File: src/rtl/half_fp_pkg.sv
// Shared binary16 constants, FSM state encoding and the leading-zero helper
// used by the half-precision add/subtract unit.
package half_fp_pkg;

  localparam int          EXP_W   = 5;
  localparam int          MANT_W  = 10;
  localparam logic [4:0]  EXP_MAX = 5'h1F;
  localparam int          BIAS    = 15;
  localparam logic [15:0] QNAN    = 16'h7E00;
  localparam int          EXT_W   = 14;

  typedef enum logic [2:0] {
    ST_IDLE,
    ST_CHECK,
    ST_ALIGN,
    ST_ADD,
    ST_NORM,
    ST_ROUND,
    ST_DONE
  } state_e;

  // Returns 14 for an all-zero input.
  function automatic logic [3:0] lzc14(input logic [EXT_W-1:0] v);
    logic [3:0] n;
    logic       found;
    n     = 4'd14;
    found = 1'b0;
    for (int i = EXT_W - 1; i >= 0; i--) begin
      if (!found && v[i]) begin
        n     = 4'(EXT_W - 1 - i);
        found = 1'b1;
      end
    end
    return n;
  endfunction

endpackage

File: src/rtl/half_special_detect.sv
// Resolves NaN / infinity / zero operand combinations for binary16 add/sub.
// is_special marks that special_q is the final result.
module half_special_detect
  import half_fp_pkg::*;
(
  input  logic [15:0] a,
  input  logic [15:0] b,
  input  logic        sb,
  output logic        is_special,
  output logic [15:0] special_q
);

  logic a_nan, b_nan, a_inf, b_inf, a_zero, b_zero;
  logic unused_b_sign;

  assign unused_b_sign = b[15];
  assign a_nan  = (a[14:10] == EXP_MAX) && (a[9:0] != '0);
  assign b_nan  = (b[14:10] == EXP_MAX) && (b[9:0] != '0);
  assign a_inf  = (a[14:10] == EXP_MAX) && (a[9:0] == '0);
  assign b_inf  = (b[14:10] == EXP_MAX) && (b[9:0] == '0);
  assign a_zero = (a[14:0] == '0);
  assign b_zero = (b[14:0] == '0);

  always_comb begin
    is_special = 1'b1;
    special_q  = QNAN;
    if (a_nan || b_nan) begin
      special_q = QNAN;
    end else if (a_inf && b_inf && (a[15] != sb)) begin
      special_q = QNAN;
    end else if (a_inf) begin
      special_q = a;
    end else if (b_inf) begin
      special_q = {sb, b[14:0]};
    end else if (a_zero && !b_zero) begin
      special_q = {sb, b[14:0]};
    end else if (b_zero && !a_zero) begin
      special_q = a;
    end else if (a_zero && b_zero) begin
      special_q = {a[15] & sb, 15'd0};
    end else begin
      is_special = 1'b0;
    end
  end

endmodule

File: src/rtl/half_addsub_seq.sv
// Multi-cycle binary16 add/subtract: special-case check, then align, add,
// normalize and round-to-nearest-even, with valid/ready on both sides.
module half_addsub_seq
  import half_fp_pkg::*;
(
  input  logic        CLK,
  input  logic        RST,
  input  logic        IN_VALID,
  output logic        IN_READY,
  input  logic [15:0] A,
  input  logic [15:0] B,
  input  logic        OP,
  output logic        OUT_VALID,
  input  logic        OUT_READY,
  output logic [15:0] Q,
  output logic        EXC,
  output logic        OVF
);

  // Handshake: a transfer happens on a rising edge where valid and ready are
  // both high; a producer holds its payload stable until that edge.
  state_e            state_q, state_d;
  logic [15:0]       a_q, a_d, b_q, b_d, q_q, q_d;
  logic              op_q, op_d, sign_q, sign_d, sub_q, sub_d, zero_q, zero_d;
  logic [EXT_W-1:0]  big_q, big_d, small_q, small_d, m_q, m_d;
  logic [EXT_W:0]    sum_q, sum_d;
  logic [5:0]        exp_q, exp_d;
  logic              exc_q, exc_d, ovf_q, ovf_d, out_valid_q, out_valid_d;

  logic              sb, is_special;
  logic [15:0]       special_res;

  assign sb = b_q[15] ^ op_q;

  half_special_detect u_special (
    .a          (a_q),
    .b          (b_q),
    .sb         (sb),
    .is_special (is_special),
    .special_q  (special_res)
  );

  // Alignment: larger magnitude first, smaller shifted with sticky collection.
  logic              a_first;
  logic [10:0]       big_sig, small_sig;
  logic [4:0]        big_e, small_e, diff;
  logic [EXT_W-1:0]  small_ext, lost, al_small;

  always_comb begin
    a_first = (a_q[14:0] >= b_q[14:0]);
    if (a_first) begin
      big_sig   = {|a_q[14:10], a_q[9:0]};
      big_e     = (a_q[14:10] == '0) ? 5'd1 : a_q[14:10];
      small_sig = {|b_q[14:10], b_q[9:0]};
      small_e   = (b_q[14:10] == '0) ? 5'd1 : b_q[14:10];
    end else begin
      big_sig   = {|b_q[14:10], b_q[9:0]};
      big_e     = (b_q[14:10] == '0) ? 5'd1 : b_q[14:10];
      small_sig = {|a_q[14:10], a_q[9:0]};
      small_e   = (a_q[14:10] == '0) ? 5'd1 : a_q[14:10];
    end
    diff      = big_e - small_e;
    small_ext = {small_sig, 3'b000};
    lost      = '0;
    if (diff >= 5'd14) begin
      al_small = {13'd0, |small_ext};
    end else begin
      al_small    = small_ext >> diff;
      lost        = small_ext & ~(14'h3FFF << diff);
      al_small[0] = al_small[0] | (|lost);
    end
  end

  logic [3:0]        lz;
  logic [5:0]        max_sh, sh, n_e;
  logic [EXT_W-1:0]  n_m;
  logic              n_zero;

  always_comb begin
    lz     = lzc14(sum_q[EXT_W-1:0]);
    max_sh = exp_q - 6'd1;
    sh     = ({2'b00, lz} > max_sh) ? max_sh : {2'b00, lz};
    n_zero = 1'b0;
    n_m    = sum_q[EXT_W-1:0] << sh;
    n_e    = exp_q - sh;
    if (sum_q[EXT_W]) begin
      n_m = {sum_q[14:2], sum_q[1] | sum_q[0]};
      n_e = exp_q + 6'd1;
    end else if (sum_q == '0) begin
      n_zero = 1'b1;
      n_m    = '0;
      n_e    = exp_q;
    end
  end

  logic              rnd_up, hidden, r_ovf;
  logic [11:0]       r12;
  logic [9:0]        frac;
  logic [5:0]        r_e;
  logic [15:0]       r_q;

  always_comb begin
    rnd_up = m_q[2] & (m_q[1] | m_q[0] | m_q[3]);
    r12    = {1'b0, m_q[13:3]} + {11'd0, rnd_up};
    if (r12[11]) begin
      frac   = r12[10:1];
      r_e    = exp_q + 6'd1;
      hidden = 1'b1;
    end else begin
      frac   = r12[9:0];
      r_e    = exp_q;
      hidden = r12[10];
    end
    r_ovf = 1'b0;
    r_q   = {sign_q, hidden ? r_e[4:0] : 5'd0, frac};
    if (zero_q) begin
      r_q = 16'h0000;
    end else if (r_e >= 6'd31) begin
      r_q   = {sign_q, EXP_MAX, 10'd0};
      r_ovf = 1'b1;
    end
  end

  always_comb begin
    state_d     = state_q;
    a_d         = a_q;
    b_d         = b_q;
    op_d        = op_q;
    big_d       = big_q;
    small_d     = small_q;
    sum_d       = sum_q;
    m_d         = m_q;
    exp_d       = exp_q;
    sign_d      = sign_q;
    sub_d       = sub_q;
    zero_d      = zero_q;
    q_d         = q_q;
    exc_d       = exc_q;
    ovf_d       = ovf_q;
    out_valid_d = out_valid_q;
    case (state_q)
      ST_IDLE: begin
        if (IN_VALID) begin
          a_d     = A;
          b_d     = B;
          op_d    = OP;
          state_d = ST_CHECK;
        end
      end
      ST_CHECK: begin
        if (is_special) begin
          q_d         = special_res;
          exc_d       = 1'b1;
          ovf_d       = 1'b0;
          out_valid_d = 1'b1;
          state_d     = ST_DONE;
        end else begin
          state_d = ST_ALIGN;
        end
      end
      ST_ALIGN: begin
        big_d   = {big_sig, 3'b000};
        small_d = al_small;
        exp_d   = {1'b0, big_e};
        sign_d  = a_first ? a_q[15] : sb;
        sub_d   = a_q[15] ^ sb;
        state_d = ST_ADD;
      end
      ST_ADD: begin
        sum_d   = sub_q ? ({1'b0, big_q} - {1'b0, small_q})
                        : ({1'b0, big_q} + {1'b0, small_q});
        state_d = ST_NORM;
      end
      ST_NORM: begin
        m_d     = n_m;
        exp_d   = n_e;
        zero_d  = n_zero;
        state_d = ST_ROUND;
      end
      ST_ROUND: begin
        q_d         = r_q;
        exc_d       = 1'b0;
        ovf_d       = r_ovf;
        out_valid_d = 1'b1;
        state_d     = ST_DONE;
      end
      ST_DONE: begin
        if (OUT_READY) begin
          out_valid_d = 1'b0;
          state_d     = ST_IDLE;
        end
      end
      default: state_d = ST_IDLE;
    endcase
  end

  always_ff @(posedge CLK or posedge RST) begin
    if (RST) begin
      state_q     <= ST_IDLE;
      a_q         <= '0;
      b_q         <= '0;
      op_q        <= 1'b0;
      big_q       <= '0;
      small_q     <= '0;
      sum_q       <= '0;
      m_q         <= '0;
      exp_q       <= '0;
      sign_q      <= 1'b0;
      sub_q       <= 1'b0;
      zero_q      <= 1'b0;
      q_q         <= '0;
      exc_q       <= 1'b0;
      ovf_q       <= 1'b0;
      out_valid_q <= 1'b0;
    end else begin
      state_q     <= state_d;
      a_q         <= a_d;
      b_q         <= b_d;
      op_q        <= op_d;
      big_q       <= big_d;
      small_q     <= small_d;
      sum_q       <= sum_d;
      m_q         <= m_d;
      exp_q       <= exp_d;
      sign_q      <= sign_d;
      sub_q       <= sub_d;
      zero_q      <= zero_d;
      q_q         <= q_d;
      exc_q       <= exc_d;
      ovf_q       <= ovf_d;
      out_valid_q <= out_valid_d;
    end
  end

  assign IN_READY  = (state_q == ST_IDLE) && !RST;
  assign OUT_VALID = out_valid_q;
  assign Q         = q_q;
  assign EXC       = exc_q;
  assign OVF       = ovf_q;

endmodule

File: config.mk
export PLATFORM = ihp-sg13g2
export DESIGN_NAME = half_addsub_seq
export DESIGN_NICKNAME = d
export VERILOG_FILES = /design/src/rtl/half_fp_pkg.sv /design/src/rtl/half_special_detect.sv /design/src/rtl/half_addsub_seq.sv
export SDC_FILE = /design/constraint.sdc
export NUM_CORES = 1
export LEC_CHECK = 0
export ABC_CLOCK_PERIOD_IN_PS = 6740
export BUFFER_PORTS_ARGS = -buffer_cell sg13g2_buf_2
export CORE_MARGIN = 18
export CORE_UTILIZATION = 45
export DETAILED_ROUTE_END_ITERATION = 7
export HOLD_SLACK_MARGIN = 0.08
export PLACE_DENSITY = 0.72
export SYNTH_ARGS = -nofsm -noshare
export SYNTH_HDL_FRONTEND = slang
export SYNTH_HIERARCHICAL = 1
export SYNTH_SLANG_ARGS = --single-unit
File: constraint.sdc
create_clock -name CLK -period 6.74 [get_ports CLK]
set_input_delay 1.011 -clock CLK [delete_from_list [all_inputs] [get_ports CLK]]
set_output_delay 1.011 -clock CLK [all_outputs]
set_load 0.02 [all_outputs]
==> results of run 1 <==
worst min-delay path, delay by kind of cell, from the launching register on:
family | cells | cell delay, ps
flops | 1 | 170
simple gates | 1 | 30
compound gates | 1 | 40
stage by stage:
| step | instances | setup slack (ps) | hold WS (ps) | utilization (%) | area [um^2] |
|---|---|---|---|---|---|
| floorplan | 1318 | 2630 | 263 | - | 18100 |
| global placement | 1350 | 3950 | 270 | 46.1 | 18100 |
| detailed placement | 1350 | 3830 | 275 | 46.1 | 18100 |
| CTS | 1409 | 3810 | 282 | 50.1 | 19700 |
| global route | 1409 | 3580 | 290 | 50.1 | 19700 |
| finish | 1409 | 3750 | 279 | 50.1 | 19700 |
final cells by class:
class	instances	area share (%)
clock buffer	49	7.63
clock inverter	10	0.276
inverter	74	2.04
multi-input combinational	989	54.0
sequential	118	29.3
timing repair buffer	169	6.74
cell usage after synthesis, types with 30 or more instances:
library cell	number	share of area, %
sg13g2_mux2_1	94	9.4
sg13g2_inv_1	74	2.2
sg13g2_nand2_1	144	5.8
sg13g2_buf_1	88	3.5
sg13g2_a22oi_1	59	3.5
sg13g2_nor3_1	36	1.8
sg13g2_a21oi_1	82	4.1
sg13g2_nand2b_1	33	1.7
sg13g2_dfrbpq_1	118	32
sg13g2_a221oi_1	30	2.4
sg13g2_o21ai_1	138	6.9
sg13g2_nor2_1	93	3.7
sg13g2_nand3_1	48	2.4
sg13g2_and2_1	35	1.8
kinds of logic (layout without fill, tap and decap cells):
| logic type | Yosys count | count (layout) | share of synthesized area [%] |
|---|---|---|---|
| muxes | 104 | 104 | 11.5 |
| AOI/OAI and AO/OA | 332 | 332 | 18.6 |
| buffers and inverters | 211 | 302 | 9.48 |
| and+or+nand+nor | 512 | 512 | 25.3 |
| DFF | 118 | 118 | 31.9 |
| xor gates and xnor gates | 41 | 41 | 3.28 |
path summary, 6_finish.rpt:
| path | start | end | slack, ps | depth (start not counted) |
|---|---|---|---|---|
| setup / recovery | b_q[14] | small_q[2] | 3750 | 16 |
| hold / removal | Q[2] | Q[2] | 280 | 2 |
| setup reg to reg | b_q[14] | small_q[2] | 3750 | 16 |
| hold reg to reg | Q[2] | Q[2] | 280 | 2 |
| max in group asynchronous | RST | m_q[3] | 4670 | 6 |
| min in group asynchronous | RST | a_q[8] | 1200 | 3 |
registers in the layout (all words and copies together) (netlist names), 3 cells and up:
signal and cells:
Q 16, sum_q 15, a_q 16, exp_q 6
big_q 11, state_q 3, small_q 14, b_q 16
m_q 14
per-layer routing:
| metal | vias up | routed length, um |
|---|---|---|
| Metal1 | 4880 | - |
| Metal2 | 4621 | 19300 |
| Metal3 | 450 | 17800 |
| Metal4 | 10 | 2560 |
| Metal5 | - | 77 |
==> flow_summary.html, run 1 <==
<table>
<tr><th>Metric</th><th>Value</th></tr>
<tr><th colspan="2">Clocking</th></tr>
<tr><td>Quantity of hold-fixing buffers added after cts</td><td>0</td></tr>
<tr><td>Setup Buffers After CTS</td><td>0</td></tr>
<tr><td>Clock tree from TritonCTS</td><td>done</td></tr>
<tr><td>Clk sinks</td><td>118</td></tr>
<tr><td>Clock-pin slew of the registers on the worst-case setup and hold paths</td><td>20 ps</td></tr>
<tr><td>Clk root buf</td><td>sg13g2_buf_8</td></tr>
<tr><td>Cts repair resizes</td><td>0</td></tr>
<tr><td>Cts bufs inserted</td><td>49</td></tr>
<tr><td>Deepest clock path buffer count</td><td>3</td></tr>
<tr><td>Source-to-sink clock delay at the later pin of the worst-skew pair</td><td>380 ps</td></tr>
<tr><td>CTS H-tree depth</td><td>5</td></tr>
<tr><th colspan="2">STA</th></tr>
<tr><td>Normalized max-slew margin</td><td>75.4%</td></tr>
<tr><td>Final total negative setup slack</td><td>0 ps</td></tr>
<tr><td>Clock skew after layout</td><td>9.76 ps</td></tr>
<tr><td>Unrepaired setup endpoints after global routing</td><td>false</td></tr>
<tr><td>Final-report hold violation count</td><td>0</td></tr>
<tr><td>Slew of the pin with the lowest slew margin</td><td>617 ps</td></tr>
<tr><td>Slew Limit Fails</td><td>0</td></tr>
<tr><td>Fmax</td><td>334 MHz</td></tr>
<tr><td>Final setup violation count</td><td>0</td></tr>
<tr><td>Number of max-fanout violations in the final report</td><td>1</td></tr>
<tr><td>Ratio of final minimum period to clock period</td><td>44.4%</td></tr>
<tr><td>Period minus WS final</td><td>2990 ps</td></tr>
<tr><th colspan="2">Cells and area</th></tr>
<tr><td>Antenna diodes</td><td>0</td></tr>
<tr><td>Number of nets in the layout</td><td>1438</td></tr>
<tr><td>Commonest cells after routing, fill and taps aside</td><td>sg13g2_nand2_1 (144), sg13g2_o21ai_1 (138), sg13g2_dfrbpq_1 (118), sg13g2_buf_1 (113), sg13g2_mux2_1 (94)</td></tr>
<tr><td>Footprint of the flip-flops and latches</td><td>5780 um^2</td></tr>
<tr><td>Footprint of the multi-input gates</td><td>10600 um^2</td></tr>
<tr><td>Fraction of layout cells with a size suffix above 1</td><td>8.73%</td></tr>
<tr><td>Filler cell count in the final layout</td><td>2273</td></tr>
<tr><td>Most common cell after layout, fill and taps aside</td><td>sg13g2_nand2_1</td></tr>
<tr><td>Layout area overhead</td><td>8.65%</td></tr>
<tr><th colspan="2">Worst setup path</th></tr>
<tr><td>Maximum fanout along the worst path</td><td>8</td></tr>
<tr><td>Worst Path Class, Setup</td><td>reg -&gt; reg</td></tr>
<tr><td>Dominant delay contributor by cell family on the critical path</td><td>buffers and inverters</td></tr>
<tr><td>Biggest cell delay along the critical path</td><td>320 ps</td></tr>
<tr><td>CP Buf/Inv Count</td><td>6</td></tr>
<tr><td>Worst path most repeated cell</td><td>sg13g2_buf_1</td></tr>
<tr><td>Endpoint class of the critical path</td><td>register</td></tr>
<tr><td>Worst endpoint data arrival time</td><td>3240 ps</td></tr>
<tr><td>List of cells traversed by the critical path</td><td>buf_1 &gt; inv_1 &gt; a221oi_1 &gt; nor4_2 &gt; nand2_1 &gt; a22oi_1 &gt; buf_1 &gt; buf_1 &gt; buf_1 &gt; buf_1 &gt; mux4_1 &gt; mux2_1 &gt; and2_1 &gt; o21ai_1 &gt; o21ai_1 &gt; mux2_1</td></tr>
<tr><td>Required time reported for the critical path endpoint</td><td>6990 ps</td></tr>
<tr><td>Cell with the largest stage delay on the worst path</td><td>sg13g2_mux4_1</td></tr>
<tr><td>Setup crit start kind</td><td>register</td></tr>
<tr><th colspan="2">Global route</th></tr>
<tr><td>Pin count of the biggest net entering global routing</td><td>17</td></tr>
<tr><td>Metal2 track utilization from global routing</td><td>23.0%</td></tr>
<tr><td>Wire length of the first global-routing pass</td><td>62.5 mm</td></tr>
<tr><td>Metal3 demand-to-capacity share in global routing</td><td>15.1%</td></tr>
<tr><td>Combined global-route utilization of all metal layers</td><td>9.39%</td></tr>
<tr><td>Metal4 GRT Util</td><td>0.241%</td></tr>
<tr><td>Grt total ovfl</td><td>0</td></tr>
<tr><td>Initial antenna violation count</td><td>0</td></tr>
<tr><td>Vias in the first global route</td><td>9569</td></tr>
<tr><td>Global route hottest layer</td><td>Metal2</td></tr>
<tr><th colspan="2">Logic synthesis</th></tr>
<tr><td>Ys Warns</td><td>4</td></tr>
<tr><td>Total of flip-flops plus latches after synthesis</td><td>118</td></tr>
<tr><td>Number of instances in the synthesized netlist</td><td>1318</td></tr>
<tr><td>Sequential cell area fraction in the yosys report</td><td>31.9%</td></tr>
<tr><td>Post-Synthesis Mean Instance Area</td><td>13.8 um^2</td></tr>
<tr><td>Top FF cell, synth</td><td>sg13g2_dfrbpq_1</td></tr>
<tr><td>Net Count, Synth</td><td>1355</td></tr>
<tr><td>Cell area after synthesis</td><td>18100 um^2</td></tr>
<tr><td>Count of distinct cell types in the synthesized netlist</td><td>37</td></tr>
<tr><th colspan="2">Drt</th></tr>
<tr><td>DR DRC count</td><td>0</td></tr>
<tr><td>DR iter-0 viols</td><td>697</td></tr>
<tr><td>Length of the first detailed-routing pass in iterations</td><td>5</td></tr>
<tr><td>Post-detailed-routing wire length</td><td>39.8 mm</td></tr>
<tr><td>DRT antenna net count</td><td>0</td></tr>
<tr><td>Wire per inst</td><td>28.2 um</td></tr>
<tr><td>Via density per instance</td><td>7.07</td></tr>
<tr><td>Vias post-DR</td><td>9961</td></tr>
<tr><th colspan="2">Die</th></tr>
<tr><td>Number of core rows</td><td>52</td></tr>
<tr><td>Die extent in x</td><td>237 um</td></tr>
<tr><td>Die Footprint</td><td>56100 um^2</td></tr>
<tr><td>Count of inserted tapcells</td><td>0</td></tr>
<tr><td>Top-level I/O count</td><td>57</td></tr>
<tr><td>Die Y-Extent</td><td>237 um</td></tr>
<tr><td>Core area</td><td>39300 um^2</td></tr>
<tr><td>Starting Density</td><td>46.1%</td></tr>
<tr><th colspan="2">Outcome</th></tr>
<tr><td>Failing checks</td><td>fanout limit</td></tr>
<tr><td>Status</td><td>finished, violations left</td></tr>
<tr><th colspan="2">Placed design</th></tr>
<tr><td>Port Buffers</td><td>56</td></tr>
<tr><td>Total half-perimeter wirelength after legalization and detailed placement</td><td>30.9 mm</td></tr>
<tr><td>Final weighted congestion in routability-driven placement</td><td>0.557</td></tr>
<tr><th colspan="2">Hold path</th></tr>
<tr><td>Worst hold path type</td><td>reg -&gt; reg</td></tr>
<tr><th colspan="2">Job</th></tr>
<tr><td>Number of maximum-capacitance constraint violations</td><td>0</td></tr>
</table>
Power of run 1 is not shown: default switching activity piles up to over one toggle a cycle in this logic, so the estimate is an artifact.
==> run 2: changes to the inputs <==
Settings changed: ABC_AREA set to 1, ABC_CLOCK_PERIOD_IN_PS 6740 to 2510, PLACE_DENSITY 0.72 to 0.75.
Clock period 6.74 ns to 2.51 ns, I/O delays scaled along.
==> flow_summary.html, run 2 <==
<table>
<tr><th>Metric</th><th>Value</th></tr>
<tr><th colspan="2">Worst setup path</th></tr>
<tr><td>Required time reported for the critical path endpoint</td><td>2750 ps</td></tr>
<tr><td>Maximum fanout along the worst path</td><td>8</td></tr>
<tr><td>Worst endpoint data arrival time</td><td>2530 ps</td></tr>
<tr><td>Endpoint class of the critical path</td><td>register</td></tr>
<tr><td>Setup crit start kind</td><td>register</td></tr>
<tr><td>Worst Path Class, Setup</td><td>reg -&gt; reg</td></tr>
<tr><th colspan="2">Die</th></tr>
<tr><td>Die extent in x</td><td>224 um</td></tr>
<tr><td>Count of inserted tapcells</td><td>0</td></tr>
<tr><td>Top-level I/O count</td><td>57</td></tr>
<tr><td>Core area</td><td>34800 um^2</td></tr>
<tr><td>Number of core rows</td><td>49</td></tr>
<tr><td>Starting Density</td><td>45.8%</td></tr>
<tr><td>Die Y-Extent</td><td>224 um</td></tr>
<tr><td>Die Footprint</td><td>50200 um^2</td></tr>
<tr><th colspan="2">Global route</th></tr>
<tr><td>Grt total ovfl</td><td>0</td></tr>
<tr><td>Pin count of the biggest net entering global routing</td><td>17</td></tr>
<tr><td>Wire length of the first global-routing pass</td><td>56.8 mm</td></tr>
<tr><td>Initial antenna violation count</td><td>0</td></tr>
<tr><td>Vias in the first global route</td><td>8886</td></tr>
<tr><td>Combined global-route utilization of all metal layers</td><td>9.43%</td></tr>
<tr><th colspan="2">STA</th></tr>
<tr><td>Slew Limit Fails</td><td>0</td></tr>
<tr><td>Ratio of final minimum period to clock period</td><td>91.4%</td></tr>
<tr><td>Normalized max-slew margin</td><td>82.5%</td></tr>
<tr><td>Final setup violation count</td><td>0</td></tr>
<tr><td>Clock skew after layout</td><td>16.6 ps</td></tr>
<tr><td>Number of max-fanout violations in the final report</td><td>1</td></tr>
<tr><td>Slew of the pin with the lowest slew margin</td><td>440 ps</td></tr>
<tr><td>Period minus WS final</td><td>2290 ps</td></tr>
<tr><td>Fmax</td><td>436 MHz</td></tr>
<tr><td>Final-report hold violation count</td><td>0</td></tr>
<tr><th colspan="2">Logic synthesis</th></tr>
<tr><td>Ys Warns</td><td>4</td></tr>
<tr><td>Fraction of synthesized cell area taken by the top area cell type</td><td>36.3%</td></tr>
<tr><td>Number of instances in the synthesized netlist</td><td>1305</td></tr>
<tr><td>Net Count, Synth</td><td>1342</td></tr>
<tr><td>Post-synth top cells</td><td>sg13g2_nand2_1 (237), sg13g2_inv_1 (157), sg13g2_nor2_1 (148)</td></tr>
<tr><td>Count of distinct cell types in the synthesized netlist</td><td>34</td></tr>
<tr><td>Most frequent cell after synthesis</td><td>sg13g2_nand2_1</td></tr>
<tr><td>Post-Synthesis Mean Instance Area</td><td>12.2 um^2</td></tr>
<tr><td>Cell area after synthesis</td><td>15900 um^2</td></tr>
<tr><td>Total of flip-flops plus latches after synthesis</td><td>118</td></tr>
<tr><td>Cell type contributing the most total cell area after synthesis</td><td>sg13g2_dfrbpq_1</td></tr>
<tr><td>Area contributors post-synth</td><td>sg13g2_dfrbpq_1 (36%), sg13g2_nand2_1 (11%), sg13g2_a21oi_1 (7.9%), sg13g2_nor2_1 (6.7%), sg13g2_o21ai_1 (6.4%)</td></tr>
<tr><td>Top FF cell, synth</td><td>sg13g2_dfrbpq_1</td></tr>
<tr><td>Sequential cell area fraction in the yosys report</td><td>36.3%</td></tr>
<tr><th colspan="2">Drt</th></tr>
<tr><td>Wire per inst</td><td>24.6 um</td></tr>
<tr><td>Metal3 routed wirelength</td><td>15.8 mm</td></tr>
<tr><td>Routed length on Metal4</td><td>1.79 mm</td></tr>
<tr><td>DR iter-0 viols</td><td>627</td></tr>
<tr><td>Wire length the detailed router placed on Metal2</td><td>18.4 mm</td></tr>
<tr><td>Post-detailed-routing wire length</td><td>36.1 mm</td></tr>
<tr><td>DRT antenna net count</td><td>0</td></tr>
<tr><td>Via density per instance</td><td>6.26</td></tr>
<tr><td>DR DRC count</td><td>0</td></tr>
<tr><td>Vias post-DR</td><td>9169</td></tr>
<tr><td>Length of the first detailed-routing pass in iterations</td><td>6</td></tr>
<tr><th colspan="2">Hold path</th></tr>
<tr><td>Worst hold path type</td><td>in -&gt; reg</td></tr>
<tr><th colspan="2">Cells and area</th></tr>
<tr><td>Commonest cells after routing, fill and taps aside</td><td>sg13g2_nand2_1 (237), sg13g2_inv_1 (166), sg13g2_nor2_1 (148), sg13g2_a21oi_1 (138), sg13g2_dfrbpq_1 (118)</td></tr>
<tr><td>Number of nets in the layout</td><td>1494</td></tr>
<tr><td>Antenna diodes</td><td>0</td></tr>
<tr><td>Most common cell after layout, fill and taps aside</td><td>sg13g2_nand2_1</td></tr>
<tr><td>Fraction of layout cells with a size suffix above 1</td><td>14.4%</td></tr>
<tr><td>Final core utilization</td><td>52.3%</td></tr>
<tr><td>Layout area overhead</td><td>14.1%</td></tr>
<tr><th colspan="2">Clocking</th></tr>
<tr><td>Deepest clock path buffer count</td><td>3</td></tr>
<tr><td>Clock tree from TritonCTS</td><td>done</td></tr>
<tr><td>Clk sinks</td><td>118</td></tr>
<tr><td>Cts bufs inserted</td><td>49</td></tr>
<tr><td>Clock-pin slew of the registers on the worst-case setup and hold paths</td><td>30 ps</td></tr>
<tr><td>Clk root buf</td><td>sg13g2_buf_8</td></tr>
<tr><td>Source-to-sink clock delay at the later pin of the worst-skew pair</td><td>380 ps</td></tr>
<tr><td>CTS H-tree depth</td><td>5</td></tr>
<tr><th colspan="2">Job</th></tr>
<tr><td>Number of maximum-capacitance constraint violations</td><td>0</td></tr>
<tr><th colspan="2">Outcome</th></tr>
<tr><td>Failing checks</td><td>fanout limit</td></tr>
<tr><td>Status</td><td>finished, violations left</td></tr>
<tr><th colspan="2">Placed design</th></tr>
<tr><td>Total half-perimeter wirelength after legalization and detailed placement</td><td>28.8 mm</td></tr>
<tr><td>Port Buffers</td><td>56</td></tr>
<tr><td>Final weighted congestion in routability-driven placement</td><td>0.533</td></tr>
</table>
run 2: cell types whose count changed after synthesis, sizes merged, moves of 32 or more:
cell,previous run,this run
nand2,146,259
inv,74,182
mux2,94,10
nor2,95,178
buf,137,59
a21oi,83,143
nand3,48,80
run 2: what timing repair did:
action	4_1_cts	5_1_grt
gates resized for setup	0	9
setup buffers	0	13
hold buffers	0	0
endpoints found under the setup margin	0	22
run 2: metal layers:
metal	share of wire (%)	global-route usage, %	up-vias
Metal4	5.0	0.234	10
Metal1	-	-	4673
Metal2	51	23.7	4166
Metal5	0.37	0.0614	-
Metal3	44	14.7	320
run 2: final cells by class:
class	count	area (um^2)
clock inverters	10	54.4
repair buffers	160	1300
flip-flops and latches	118	5780
clock buffers	49	1500
fillers	2070	16600
inverters	182	1050
multi-input cells	946	8480
run 2: worst max-delay path, cell delays in order (launching register included):
cell	delay, ps
sg13g2_dfrbpq_1	200
sg13g2_nand2_2	90
sg13g2_nor2_2	60
sg13g2_inv_2	50
sg13g2_nor2_2	70
sg13g2_inv_2	50
sg13g2_nor2_2	50
sg13g2_inv_2	50
sg13g2_nor2_2	60
sg13g2_inv_2	40
sg13g2_nor2_2	50
sg13g2_inv_2	40
sg13g2_nor2_2	50
sg13g2_inv_2	40
sg13g2_nor2_2	40
sg13g2_inv_1	50
sg13g2_nor2_1	70
sg13g2_inv_2	50
sg13g2_nor2_2	50
sg13g2_inv_2	40
sg13g2_nor2_2	130
sg13g2_xnor2_1	120
sg13g2_a221oi_1	160
sg13g2_buf_2	130
sg13g2_buf_2	120
sg13g2_nand4_1	160
sg13g2_a22oi_1	120
run 2: worst paths after layout:
| kind | from | end | slack [ps] | cells past startpoint |
|---|---|---|---|---|
| worst max-delay path | m_q[2] | Q[2] | 220 | 26 |
| worst min-delay path | B[0] | b_q[0] | 180 | 3 |
| worst max register to register | m_q[2] | Q[2] | 220 | 26 |
| worst min register to register | m_q[0] | m_q[0] | 290 | 2 |
| max in group asynchronous | RST | sum_q[2] | 1460 | 5 |
| min in group asynchronous | RST | small_q[0] | 300 | 2 |
run 2: cell families (layout without fill, tap and decap cells):
family                    after synthesis  after routing  share of synthesized area, %
AOI/OAI and AO/OA                     317            317                          19.0
DFF                                   118            118                          36.3
muxes                                  10             10                          1.14
xor gates and xnor gates               25             25                          2.28
buffers and inverters                 241            401                          10.4
and+or+nand+nor                       594            594                          30.8
run 2: through the flow:
step	setup WS, ps	hold slack (ps)	instances	setup TNS [ps]	instance area [um^2]
final	217	181	1465	0	18200
after global routing	-2.30	163	1465	-2.30	18200
after CTS	106	168	1452	0	18000
after detailed placement	127	285	1393	0	16500
after global placement	187	279	1393	0	16500
after floorplan	664	267	1305	0	15900
Power of run 2 is left out for the same reason.
==> run 3: changes to the inputs <==
Settings changed: RECOVER_POWER set to 50.
==> flow_summary.html, run 3 (synthesis results as in run 2) <==
<table>
<tr><th>Metric</th><th>Value</th></tr>
<tr><th colspan="2">Worst setup path</th></tr>
<tr><td>Path length in cells of the critical path</td><td>26</td></tr>
<tr><td>CP Buf/Inv Count</td><td>11</td></tr>
<tr><td>Required time reported for the critical path endpoint</td><td>2750 ps</td></tr>
<tr><td>Worst Path Class, Setup</td><td>reg -&gt; reg</td></tr>
<tr><td>Worst endpoint data arrival time</td><td>2540 ps</td></tr>
<tr><td>Cell with the largest stage delay on the worst path</td><td>sg13g2_dfrbpq_1</td></tr>
<tr><td>Biggest cell delay along the critical path</td><td>200 ps</td></tr>
<tr><td>Worst path most repeated cell</td><td>sg13g2_nor2_2</td></tr>
<tr><td>Maximum fanout along the worst path</td><td>8</td></tr>
<tr><td>Dominant delay contributor by cell family on the critical path</td><td>simple AND/OR/NAND/NOR gates</td></tr>
<tr><td>Setup crit start kind</td><td>register</td></tr>
<tr><td>R2R depth</td><td>26</td></tr>
<tr><td>Endpoint class of the critical path</td><td>register</td></tr>
<tr><th colspan="2">Global route</th></tr>
<tr><td>Combined global-route utilization of all metal layers</td><td>9.43%</td></tr>
<tr><td>Pin count of the biggest net entering global routing</td><td>17</td></tr>
<tr><td>Grt total ovfl</td><td>0</td></tr>
<tr><td>Wire length of the first global-routing pass</td><td>56.8 mm</td></tr>
<tr><td>Initial antenna violation count</td><td>0</td></tr>
<tr><td>Vias in the first global route</td><td>8886</td></tr>
<tr><th colspan="2">Clocking</th></tr>
<tr><td>Deepest clock path buffer count</td><td>3</td></tr>
<tr><td>CTS H-tree depth</td><td>5</td></tr>
<tr><td>Source-to-sink clock delay at the later pin of the worst-skew pair</td><td>380 ps</td></tr>
<tr><td>Quantity of hold-fixing buffers added after cts</td><td>0</td></tr>
<tr><td>Cts bufs inserted</td><td>49</td></tr>
<tr><td>Clock-pin slew of the registers on the worst-case setup and hold paths</td><td>30 ps</td></tr>
<tr><td>Clk root buf</td><td>sg13g2_buf_8</td></tr>
<tr><td>Clk sinks</td><td>118</td></tr>
<tr><td>Clock tree from TritonCTS</td><td>done</td></tr>
<tr><th colspan="2">Placed design</th></tr>
<tr><td>Port Buffers</td><td>56</td></tr>
<tr><td>Final weighted congestion in routability-driven placement</td><td>0.533</td></tr>
<tr><td>Worst slack after detailed placement</td><td>127 ps</td></tr>
<tr><td>Total half-perimeter wirelength after legalization and detailed placement</td><td>28.8 mm</td></tr>
<tr><th colspan="2">Drt</th></tr>
<tr><td>Wire per inst</td><td>24.7 um</td></tr>
<tr><td>Post-detailed-routing wire length</td><td>36.2 mm</td></tr>
<tr><td>DR iter-0 viols</td><td>607</td></tr>
<tr><td>DRT antenna net count</td><td>0</td></tr>
<tr><td>Vias post-DR</td><td>9240</td></tr>
<tr><td>Via density per instance</td><td>6.31</td></tr>
<tr><td>Length of the first detailed-routing pass in iterations</td><td>6</td></tr>
<tr><td>DR DRC count</td><td>0</td></tr>
<tr><th colspan="2">STA</th></tr>
<tr><td>Final-report hold violation count</td><td>0</td></tr>
<tr><td>Worst Slack Setup Final</td><td>209 ps</td></tr>
<tr><td>Number of max-fanout violations in the final report</td><td>1</td></tr>
<tr><td>Slew Limit Fails</td><td>0</td></tr>
<tr><td>Final setup violation count</td><td>0</td></tr>
<tr><td>Slew of the pin with the lowest slew margin</td><td>454 ps</td></tr>
<tr><td>Ratio of final minimum period to clock period</td><td>91.7%</td></tr>
<tr><td>Period minus WS final</td><td>2300 ps</td></tr>
<tr><td>Normalized max-slew margin</td><td>81.9%</td></tr>
<tr><td>Clock skew after layout</td><td>18.6 ps</td></tr>
<tr><td>Fmax</td><td>435 MHz</td></tr>
<tr><th colspan="2">Cells and area</th></tr>
<tr><td>Filler cell count in the final layout</td><td>2079</td></tr>
<tr><td>Antenna diodes</td><td>0</td></tr>
<tr><td>Commonest cells after routing, fill and taps aside</td><td>sg13g2_nand2_1 (237), sg13g2_inv_1 (167), sg13g2_nor2_1 (148), sg13g2_a21oi_1 (138), sg13g2_dfrbpq_1 (118)</td></tr>
<tr><td>Layout area overhead</td><td>14.0%</td></tr>
<tr><td>Final core utilization</td><td>52.2%</td></tr>
<tr><td>Most common cell after layout, fill and taps aside</td><td>sg13g2_nand2_1</td></tr>
<tr><td>Fraction of layout cells with a size suffix above 1</td><td>13.5%</td></tr>
<tr><td>Number of nets in the layout</td><td>1494</td></tr>
<tr><th colspan="2">Hold path</th></tr>
<tr><td>Hold Path Depth</td><td>3</td></tr>
<tr><td>Worst hold path type</td><td>in -&gt; reg</td></tr>
<tr><th colspan="2">Outcome</th></tr>
<tr><td>Failing checks</td><td>fanout limit</td></tr>
<tr><td>Status</td><td>finished, violations left</td></tr>
<tr><th colspan="2">Die</th></tr>
<tr><td>Die Y-Extent</td><td>224 um</td></tr>
<tr><td>Core area</td><td>34800 um^2</td></tr>
<tr><td>Count of inserted tapcells</td><td>0</td></tr>
<tr><td>Die extent in x</td><td>224 um</td></tr>
<tr><td>Starting Density</td><td>45.8%</td></tr>
<tr><td>Top-level I/O count</td><td>57</td></tr>
<tr><td>Number of core rows</td><td>49</td></tr>
<tr><td>Die Footprint</td><td>50200 um^2</td></tr>
<tr><th colspan="2">Job</th></tr>
<tr><td>Number of maximum-capacitance constraint violations</td><td>0</td></tr>
</table>
run 3: cell count changes in the layout (fill, tap and decap cells not counted):
| cell | change |
|---|---|
| sg13g2_inv_2 | -1 |
| sg13g2_buf_2 | -12 |
| sg13g2_inv_1 | +1 |
| sg13g2_buf_1 | +12 |
run 3: final timing paths:
path / from / to / slack, ps
max reg2reg: m_q[2] / Q[2] / 210
min in group asynchronous: RST / small_q[0] / 410
max: m_q[2] / Q[2] / 210
min reg2reg: m_q[0] / m_q[0] / 290
max in group asynchronous: RST / sum_q[2] / 1370
min: B[0] / b_q[0] / 180
run 3: cell type report:
| type | instances | area [um^2] | share of cell area [%] |
|---|---|---|---|
| clock buffer | 49 | 1500 | 8.29 |
| clock inverter | 10 | 54.4 | 0.300 |
| inverter | 182 | 1050 | 5.77 |
| multi-input combinational | 946 | 8480 | 46.7 |
| sequential | 118 | 5780 | 31.9 |
| timing repair buffer | 160 | 1280 | 7.03 |
run 3: timing repair:
action / CTS / global route
resized for setup: 0 / 9
endpoints found under the setup margin: 0 / 22
setup buffers: 0 / 13
endpoints found under the hold margin: 0 / 0
run 3: metrics by stage:
step | cell area (um^2) | std cells | hold slack [ps] | TNS (ps)
floorplan | 15900 | 1305 | 267 | 0
global placement | 16500 | 1393 | 279 | 0
detailed placement | 16500 | 1393 | 285 | 0
CTS | 18000 | 1452 | 168 | 0
global route | 18100 | 1465 | 163 | -2.30
finish | 18100 | 1465 | 181 | 0
run 3: routing by layer:
layer	share of wire [%]	wire [um]	track usage [%]	vias up
Metal1	-	-	-	4677
Metal3	44	15800	14.7	339
Metal2	51	18500	23.7	4206
Metal4	4.8	1740	0.234	18
Metal5	0.46	165	0.0614	-
run 3: worst min-delay path, delay by kind of cell:
kind | cells | cell delay [ps]
and+or+nand+nor | 1 | 30
buffers and inverters | 1 | 50
AOI/OAI and AO/OA | 1 | 30
Power of run 3 is left out for the same reason.
